<file path="config.mk">
export PLATFORM = asap7
export DESIGN_NAME = clock_time_counter
export DESIGN_NICKNAME = d
export VERILOG_FILES = /design/src/rtl/clock_time_counter.sv
export SDC_FILE = /design/constraint.sdc
export NUM_CORES = 1
export LEC_CHECK = 0
export CORE_UTILIZATION = 40
export CORNER = BC
export DETAILED_ROUTE_END_ITERATION = 6
export DONT_BUFFER_PORTS = 1
export PLACE_DENSITY_LB_ADDON = 0.12
export SLEW_MARGIN = 20
export SYNTH_ARGS = -nofsm -noshare
export SYNTH_HDL_FRONTEND = slang
export SYNTH_SLANG_ARGS = --single-unit
</file>
<file path="constraint.sdc">
# times in ps, capacitances in fF
create_clock -name CLK_50 -period 194 [get_ports CLK_50]
set_input_delay 19.4 -clock CLK_50 [delete_from_list [all_inputs] [get_ports CLK_50]]
set_output_delay 19.4 -clock CLK_50 [all_outputs]
set_load 1 [all_outputs]
</file>
<file path="src/rtl/clock_time_counter.sv">
// clock_time_counter: BCD hh:mm:ss time-of-day counter driven by a synchronised one-second strobe
//   CLK_50     50 MHz clock; every state update happens on its rising edge
//   reset_en   synchronous active-high reset; clears the time, pulses and synchroniser
//   run_en     1 = count detected seconds, 0 = hold the time
//   sec_clk    untrusted one-second level from the divider
//   load_valid request to load set_hour/set_min/set_sec (BCD)
//   hour_bcd/min_bcd/sec_bcd  registered BCD time
//   tick/hour_pulse/day_pulse one-cycle pulses on a counted second / 59:59 wrap / 23:59:59 wrap
//   load_ack/load_err         one-cycle pulses: load accepted / load rejected
module clock_time_counter #(
  parameter int SYNC_STAGES = 2
) (
  input  logic       CLK_50,
  input  logic       reset_en,
  input  logic       run_en,
  input  logic       sec_clk,
  input  logic       load_valid,
  input  logic [7:0] set_hour,
  input  logic [7:0] set_min,
  input  logic [7:0] set_sec,
  output logic [7:0] hour_bcd,
  output logic [7:0] min_bcd,
  output logic [7:0] sec_bcd,
  output logic       tick,
  output logic       hour_pulse,
  output logic       day_pulse,
  output logic       load_ack,
  output logic       load_err
);
  logic [SYNC_STAGES-1:0] r_sync;
  logic r_prev;
  logic [3:0] r_h1, r_h0, r_m1, r_m0, r_s1, r_s0;
  logic r_tick, r_hour_pulse, r_day_pulse, r_load_ack, r_load_err;
  logic w_edge, w_count, w_load_ok;
  logic w_s0_w, w_s_w, w_m0_w, w_m_w, w_h0_w, w_h_w;
  // the edge detector runs independently of run_en so re-enabling never sees a stale edge
  assign w_edge  = r_sync[SYNC_STAGES-1] & ~r_prev;
  // a coincident load takes priority and swallows the second
  assign w_count = w_edge & run_en & ~load_valid;
  // digits must be decimal; hours tens may exceed 1 only as 20..23
  assign w_load_ok = set_hour[3:0] <= 4'd9 && set_min[3:0] <= 4'd9 && set_sec[3:0] <= 4'd9 &&
                     set_min[7:4] <= 4'd5 && set_sec[7:4] <= 4'd5 &&
                     (set_hour[7:4] < 4'd2 || (set_hour[7:4] == 4'd2 && set_hour[3:0] <= 4'd3));
  // ripple-carry wrap conditions, each one implies all lower digits also wrap
  assign w_s0_w = r_s0 == 4'd9;
  assign w_s_w  = w_s0_w & (r_s1 == 4'd5);
  assign w_m0_w = w_s_w & (r_m0 == 4'd9);
  assign w_m_w  = w_m0_w & (r_m1 == 4'd5);
  assign w_h0_w = w_m_w & (r_h0 == 4'd9);
  assign w_h_w  = w_m_w & (r_h1 == 4'd2) & (r_h0 == 4'd3);
  always_ff @(posedge CLK_50) begin
    if (reset_en) begin
      r_sync       <= '0;
      r_prev       <= 1'b0;
      {r_h1, r_h0, r_m1, r_m0, r_s1, r_s0} <= '0;
      r_tick       <= 1'b0;
      r_hour_pulse <= 1'b0;
      r_day_pulse  <= 1'b0;
      r_load_ack   <= 1'b0;
      r_load_err   <= 1'b0;
    end else begin
      r_sync       <= {r_sync[SYNC_STAGES-2:0], sec_clk};
      r_prev       <= r_sync[SYNC_STAGES-1];
      r_tick       <= w_count;
      r_hour_pulse <= w_count & w_m_w;
      r_day_pulse  <= w_count & w_h_w;
      r_load_ack   <= load_valid & w_load_ok;
      r_load_err   <= load_valid & ~w_load_ok;
      if (load_valid) begin
        if (w_load_ok)
          {r_h1, r_h0, r_m1, r_m0, r_s1, r_s0} <= {set_hour, set_min, set_sec};
      end else if (w_count) begin
        r_s0 <= w_s0_w ? 4'd0 : r_s0 + 4'd1;
        if (w_s0_w) r_s1 <= w_s_w ? 4'd0 : r_s1 + 4'd1;
        if (w_s_w) r_m0 <= w_m0_w ? 4'd0 : r_m0 + 4'd1;
        if (w_m0_w) r_m1 <= w_m_w ? 4'd0 : r_m1 + 4'd1;
        if (w_m_w) begin
          r_h0 <= (w_h_w | w_h0_w) ? 4'd0 : r_h0 + 4'd1;
          r_h1 <= w_h_w ? 4'd0 : w_h0_w ? r_h1 + 4'd1 : r_h1;
        end
      end
    end
  end
  assign hour_bcd   = {r_h1, r_h0};
  assign min_bcd    = {r_m1, r_m0};
  assign sec_bcd    = {r_s1, r_s0};
  assign tick       = r_tick;
  assign hour_pulse = r_hour_pulse;
  assign day_pulse  = r_day_pulse;
  assign load_ack   = r_load_ack;
  assign load_err   = r_load_err;
endmodule

</file>
==> results of run 1 <==
critical path, stage by stage (launching register included):
cell,delay (ps)
DFFHQNx1,42
INVx1,10
OR4x1,31
OR4x1,37
OA21x2,25
OR3x1,21
AO33x2,27
area by class of cell:
| class | count | area [µm²] |
|---|---|---|
| Inverter | 34 | 1.50 |
| Timing Repair Buffer | 86 | 7.19 |
| Clock inverter | 1 | 0.0729 |
| Tap cell | 62 | 1.81 |
| Multi-Input combinational cell | 170 | 17.8 |
| Sequential cell | 32 | 9.33 |
| Fill cell | 399 | 33.1 |
| Clock buffer | 7 | 0.598 |
cell usage in the layout, fill, tap and decap left out, drive strengths merged, types with 10 or more instances in the layout:
cell type	instances
DFFHQN	32
INV	35
OR3	10
AO21	19
OR4	10
NOR2	16
BUF	93
AO32	18
OA21	15
NAND2	12
AND4	10
how the worst min path moves through the flow:
stage	start	end	slack, ps	cells past startpoint
6_report	load_valid	r_s0[2]	1	2
5_1_grt	sec_clk	r_sync[0]	0.7	3
4_1_cts	set_min[4]	r_m1[0]	0.01	2
3_5_place_dp	reset_en	r_prev	18	1
3_3_place_gp	reset_en	r_prev	18	1
2_1_floorplan	sec_clk	r_sync[0]	22	1
where the power goes:
group / switching (mW) / internal (mW)
Combinational: 0.0291 / 0.0296
Clock: 0.0938 / 0.0622
Sequential: 0.00138 / 0.249
flip-flops by register name (all words and copies together) (netlist names):
signal	flops
r_h0	4
hour_pulse	1
day_pulse	1
r_h1	4
r_m1	4
r_prev	1
tick	1
r_s0	4
r_s1	4
r_m0	4
load_ack	1
r_sync	2
load_err	1
stage by stage:
stage / area, µm² / hold slack [ps] / setup TNS (ps) / cells
after floorplan: 29.6 / 21.6 / -52.3 / 248
after global placement: 34.9 / 18.4 / -9.11 / 349
after detailed placement: 34.9 / 17.5 / -13.7 / 349
after CTS: 37.3 / 0.0123 / 0 / 381
after global routing: 38.3 / 0.718 / -3.75 / 392
final: 38.3 / 1.02 / 0 / 392
what timing repair did:
action / 4_1_cts / 5_1_grt
setup buffers: 0 / 7
hold buffers: 24 / 3
hold endpoints to repair: 29 / 3
setup endpoints to repair: 0 / 5
gates resized for setup: 0 / 0
layer usage:
| layer | up-vias | wire length (µm) | global-route usage |
|---|---|---|---|
| M4 | 35 | 103 | 0.0435 |
| M6 | 0 | 0 | 0 |
| M1 | 1072 | - | - |
| M2 | 1437 | 312 | 0.190 |
| M3 | 193 | 371 | 0.169 |
| M5 | 0 | 33 | 0.0219 |
| M7 | - | 0 | 0 |
cell families after synthesis:
logic type | after synthesis
compound gates | 86
flops | 32
simple gates | 80
xor+xnor | 3
buf+inv | 47
==> results.yml, run 1 <==
die:
  die_h_um: 10.6
  rows: 31
  start_util: 0.414
  fp.dieW_um: 10.6
  fp.coreArea_um2: 71.4
  dieArea_um2: 112
  ios: 58
detailed_routing:
  viasPerCell: 6.98
  vias: 2737
  ant_nets: 0
  drtPass1Iterations: 4
  drt_iter0_drc: 73
  post-route-drc-count: 0
  wl_per_cell_um: 2.09
  routed_wl_um: 820
layout:
  area_delta_synth_final_pct: 29.4
  utilization: 0.536
  finalNetCount: 358
  drive_gt1_frac: 0.424
  insertedDiodeCount: 0
placement:
  gp_congestion: 0.557
  portBuffers: 0
  dp_hpwl_um: 578
  pre_cts_slack_ps: -4.13
clock_tree:
  clockBufferDepth: 2
  htreeDepth: 2
  cts_sinks: 32
  path_clk_slew_ps: 25
  clk_latency_ps: 39
  cts_made_buffers: 5
  cts_tree: "done"
  clockRootBuffer: "BUFx2"
synthesis:
  yosys.cell_types.count: 33
  synth_commonest_cells: "INVx1 (33), DFFHQNx1 (32), AO21x1 (18), AO32x1 (18), NOR2x1 (16)"
  synth_top_area_cell: "DFFHQNx1"
  avgSynthCellArea_um2: 0.119
  synth.most_common_cell: "INVx1"
  synth_fa_ha_area_frac: 0
  ys_ff_latch: 32
  synth-simple-area-share: 0.246
  synthFlopType: "DFFHQNx1"
  synth.top_cell.area_share: 0.315
  synthXorXnorAreaFrac: 0.0163
  syn_nets: 277
  synth_area_um2: 29.6
  synth_async_sr_flop_share: 0
  synthCells: 248
  yosys_warnings: 1
  ys_seq_area_frac: 0.315
  synth_compound_area_frac: 0.334
  netlist_top_cells_area: "DFFHQNx1 (32%), AO32x1 (7.1%), AO21x1 (5.3%)"
  synth_comb_area_leader: "compound AO/OA/AOI/OAI gates"
worst_setup_path:
  cp.arrival_ps: 233
  r2r_cells: 6
  start_kind: "register"
  r2r-end: "r_h1[2]"
  end_kind: "register"
  crit_fanout: 4
  r2r_setup_slack_ps: 0.9
  reg2reg_from: "r_s0[2]"
  startpoint: "r_s0[2]"
  worstPathRequired_ps: 234
  endpoint: "r_h1[2]"
  path_class: "reg -> reg"
status:
  status: "complete, no violations"
worst_hold_path:
  hp-class: "in -> reg"
grt:
  grt_max_degree: 33
  grt_pass1_vias: 2494
  grt_first_pass_wirelength_um: 1220
  grt-ovfl-total: 0
  track_usage: 0.0870
sta:
  finalCritPeriodShare: 0.995
  relSlewSlack: 0.734
  worst_slew_pin_slew_ps: 85.0
  setup_ws_ps: 0.893
  clock.fmax_mhz: 5180
  drv_slew: 0
  finalHoldViolCount: 0
  min_period_ps: 193
  rsz0062_at_grt: "true"
  finalClockSkew_ps: 3.67
  setup_viol: 0
power:
  irDropWorstVdd_mv: 3.15
  leakagePower_nw: 26.8
  p_total_mw: 0.465
  power_density_nw_per_um2: 12200
run:
  maxCapViolCount: 0
Power figures use the tool's default switching activity.
==> run 2, diff against run 1 <==
--- a/constraint.sdc
+++ b/constraint.sdc
@@ -3,3 +3,3 @@
 set_input_delay 19.4 -clock CLK_50 [delete_from_list [all_inputs] [get_ports CLK_50]]
 set_output_delay 19.4 -clock CLK_50 [all_outputs]
-set_load 1 [all_outputs]
+set_load 0.5 [all_outputs]
==> run 2 against run 1 <==
Net effect: die area unchanged; worst setup slack improved by 0.53 ps; register-to-register slack about the same; first-iteration DRC count decreased by 14%; global-route usage increased by 0.13 points; critical endpoint unchanged; highest routed layer unchanged; core utilization increased by 0.22 points; final area increased by 0.42%; clock power increased by 53%; combinational power decreased by 1%; largest power group unchanged; sequential share of layout area decreased by 0.10 points.
==> results.yml, run 2 (synthesized netlist as in run 1, its figures left out) <==
layout:
  multi_input_area_um2: 17.8
  fillCellCount: 401
  drive_gt1_frac: 0.419
  design_area_um2: 38.4
  finalNetCount: 355
  insertedDiodeCount: 0
  area_delta_synth_final_pct: 29.9
  register_area_um2: 9.33
  stdcell_count: 389
  final_common_cell: "BUFx3"
  mostFrequentLayoutCells: "BUFx3 (59), INVx1 (33), DFFHQNx1 (32), BUFx2 (29)"
grt:
  grt_first_pass_wirelength_um: 1250
  track_usage: 0.0883
  grt_max_degree: 35
  grt-ovfl-total: 0
  grt_pass1_vias: 2513
worst_setup_path:
  critical-path-max-stage-delay_ps: 50
  cp.arrival_ps: 231
  cp_slowest_cell: "DFFHQNx1"
  end_kind: "register"
  worstPathRequired_ps: 232
  crit_family: "simple AND/OR/NAND/NOR gates"
  reg2reg_from: "r_m0[0]"
  crit_fanout: 5
  path_class: "reg -> reg"
  path_common_cell: "OR4x1"
  path_cells: "OR4x1, OR4x1, OA21x2, OR3x1, AO33x2"
  start_kind: "register"
  cp.buffers_inverters: 0
  startpoint: "r_m0[0]"
detailed_routing:
  routed_wl_um: 808
  drtPass1Iterations: 4
  vias: 2734
  wl_m2_um: 318
  ant_nets: 0
  viasPerCell: 7.03
  drt_iter0_drc: 63
  wl_per_cell_um: 2.08
  post-route-drc-count: 0
  wl_m3_um: 355
  wl_m4_um: 98
placement:
  dp_hpwl_um: 588
  portBuffers: 0
  place_area_um2: 35.2
  gp_congestion: 0.585
  place_inst: 353
clock_tree:
  path_clk_slew_ps: 25
  clk_latency_ps: 39
  cts_sinks: 32
  cts-resized-gates: 0
  cts_tree: "done"
  clockRootBuffer: "BUFx2"
  clockBufferDepth: 2
  cts_made_buffers: 5
  htreeDepth: 2
sta:
  worst_slew_pin_slew_ps: 83.5
  finalHoldViolCount: 0
  min_period_ps: 193
  rsz0062_at_grt: "true"
  drv_slew: 0
  setup_viol: 0
  relSlewSlack: 0.739
  clock.fmax_mhz: 5190
  finalCritPeriodShare: 0.993
  finalClockSkew_ps: 3.61
worst_hold_path:
  min_from: "set_sec[0]"
  hp-class: "in -> reg"
power:
  power_density_nw_per_um2: 14200
  leakagePower_nw: 27.2
  irDropWorstVdd_mv: 4.83
die:
  fp.coreArea_um2: 71.4
  ios: 58
  die_h_um: 10.6
  dieArea_um2: 112
  rows: 31
  fp.dieW_um: 10.6
  start_util: 0.414
run:
  maxCapViolCount: 0
status:
  status: "complete, no violations"
-- run 2: cell types whose count changed in the layout (fill, tap and decap cells not counted), sizes merged --
cell  before  now
BUF       93   90
-- run 2: power breakdown --
part | total [mW] | internal [mW] | switching, mW | leakage [nW]
logic | 0.0579 | 0.0295 | 0.0284 | 21.0
clock network | 0.239 | 0.141 | 0.0978 | 0.951
registers | 0.251 | 0.249 | 0.00134 | 5.27
total | 0.547 | 0.420 | 0.127 | 27.2
-- run 2: final cells by class --
| cell class | instances | area share |
|---|---|---|
| Clock buffer | 7 | 0.0269 |
| Clock inverter | 1 | 0.00190 |
| Inverter | 34 | 0.0391 |
| Multi-Input combinational cell | 170 | 0.463 |
| Sequential cell | 32 | 0.243 |
| Tap cell | 62 | 0.0470 |
| Timing Repair Buffer | 83 | 0.180 |
-- run 2: path summary, 6_finish.rpt --
path	slack, ps	endpoint	cells past startpoint
worst max register to register	1	r_h1[2]	5
worst max-delay path	1	r_h1[2]	5
worst min register to register	32	r_sync[1]	1
worst min-delay path	3	r_s0[0]	2
-- run 2: repair_timing --
| item | 4_1_cts | 5_1_grt |
|---|---|---|
| endpoints found under the hold margin | 29 | 1 |
| hold buffers | 23 | 1 |
| setup endpoints to repair | 0 | 6 |
| setup buffers | 0 | 3 |
-- run 2: routing by layer --
metal	track usage	share of wire
M7	0	0
M6	0	0
M5	0.0238	0.045
M4	0.0377	0.12
M3	0.163	0.44
M2	0.207	0.39
-- run 2: per-stage QoR --
step                utilization  worst slack, ps  hold slack (ps)  power, mW  TNS [ps]
global route              0.538            -4.29            0.658      0.559     -8.07
global placement          0.493            -1.05             18.6      0.302     -2.06
floorplan                     -            -12.5             21.6      0.304     -49.6
detailed placement        0.493            -3.22             18.7      0.302     -8.52
finish                    0.538             1.42             2.81      0.547         0
CTS                       0.532            0.508           0.0404      0.549         0
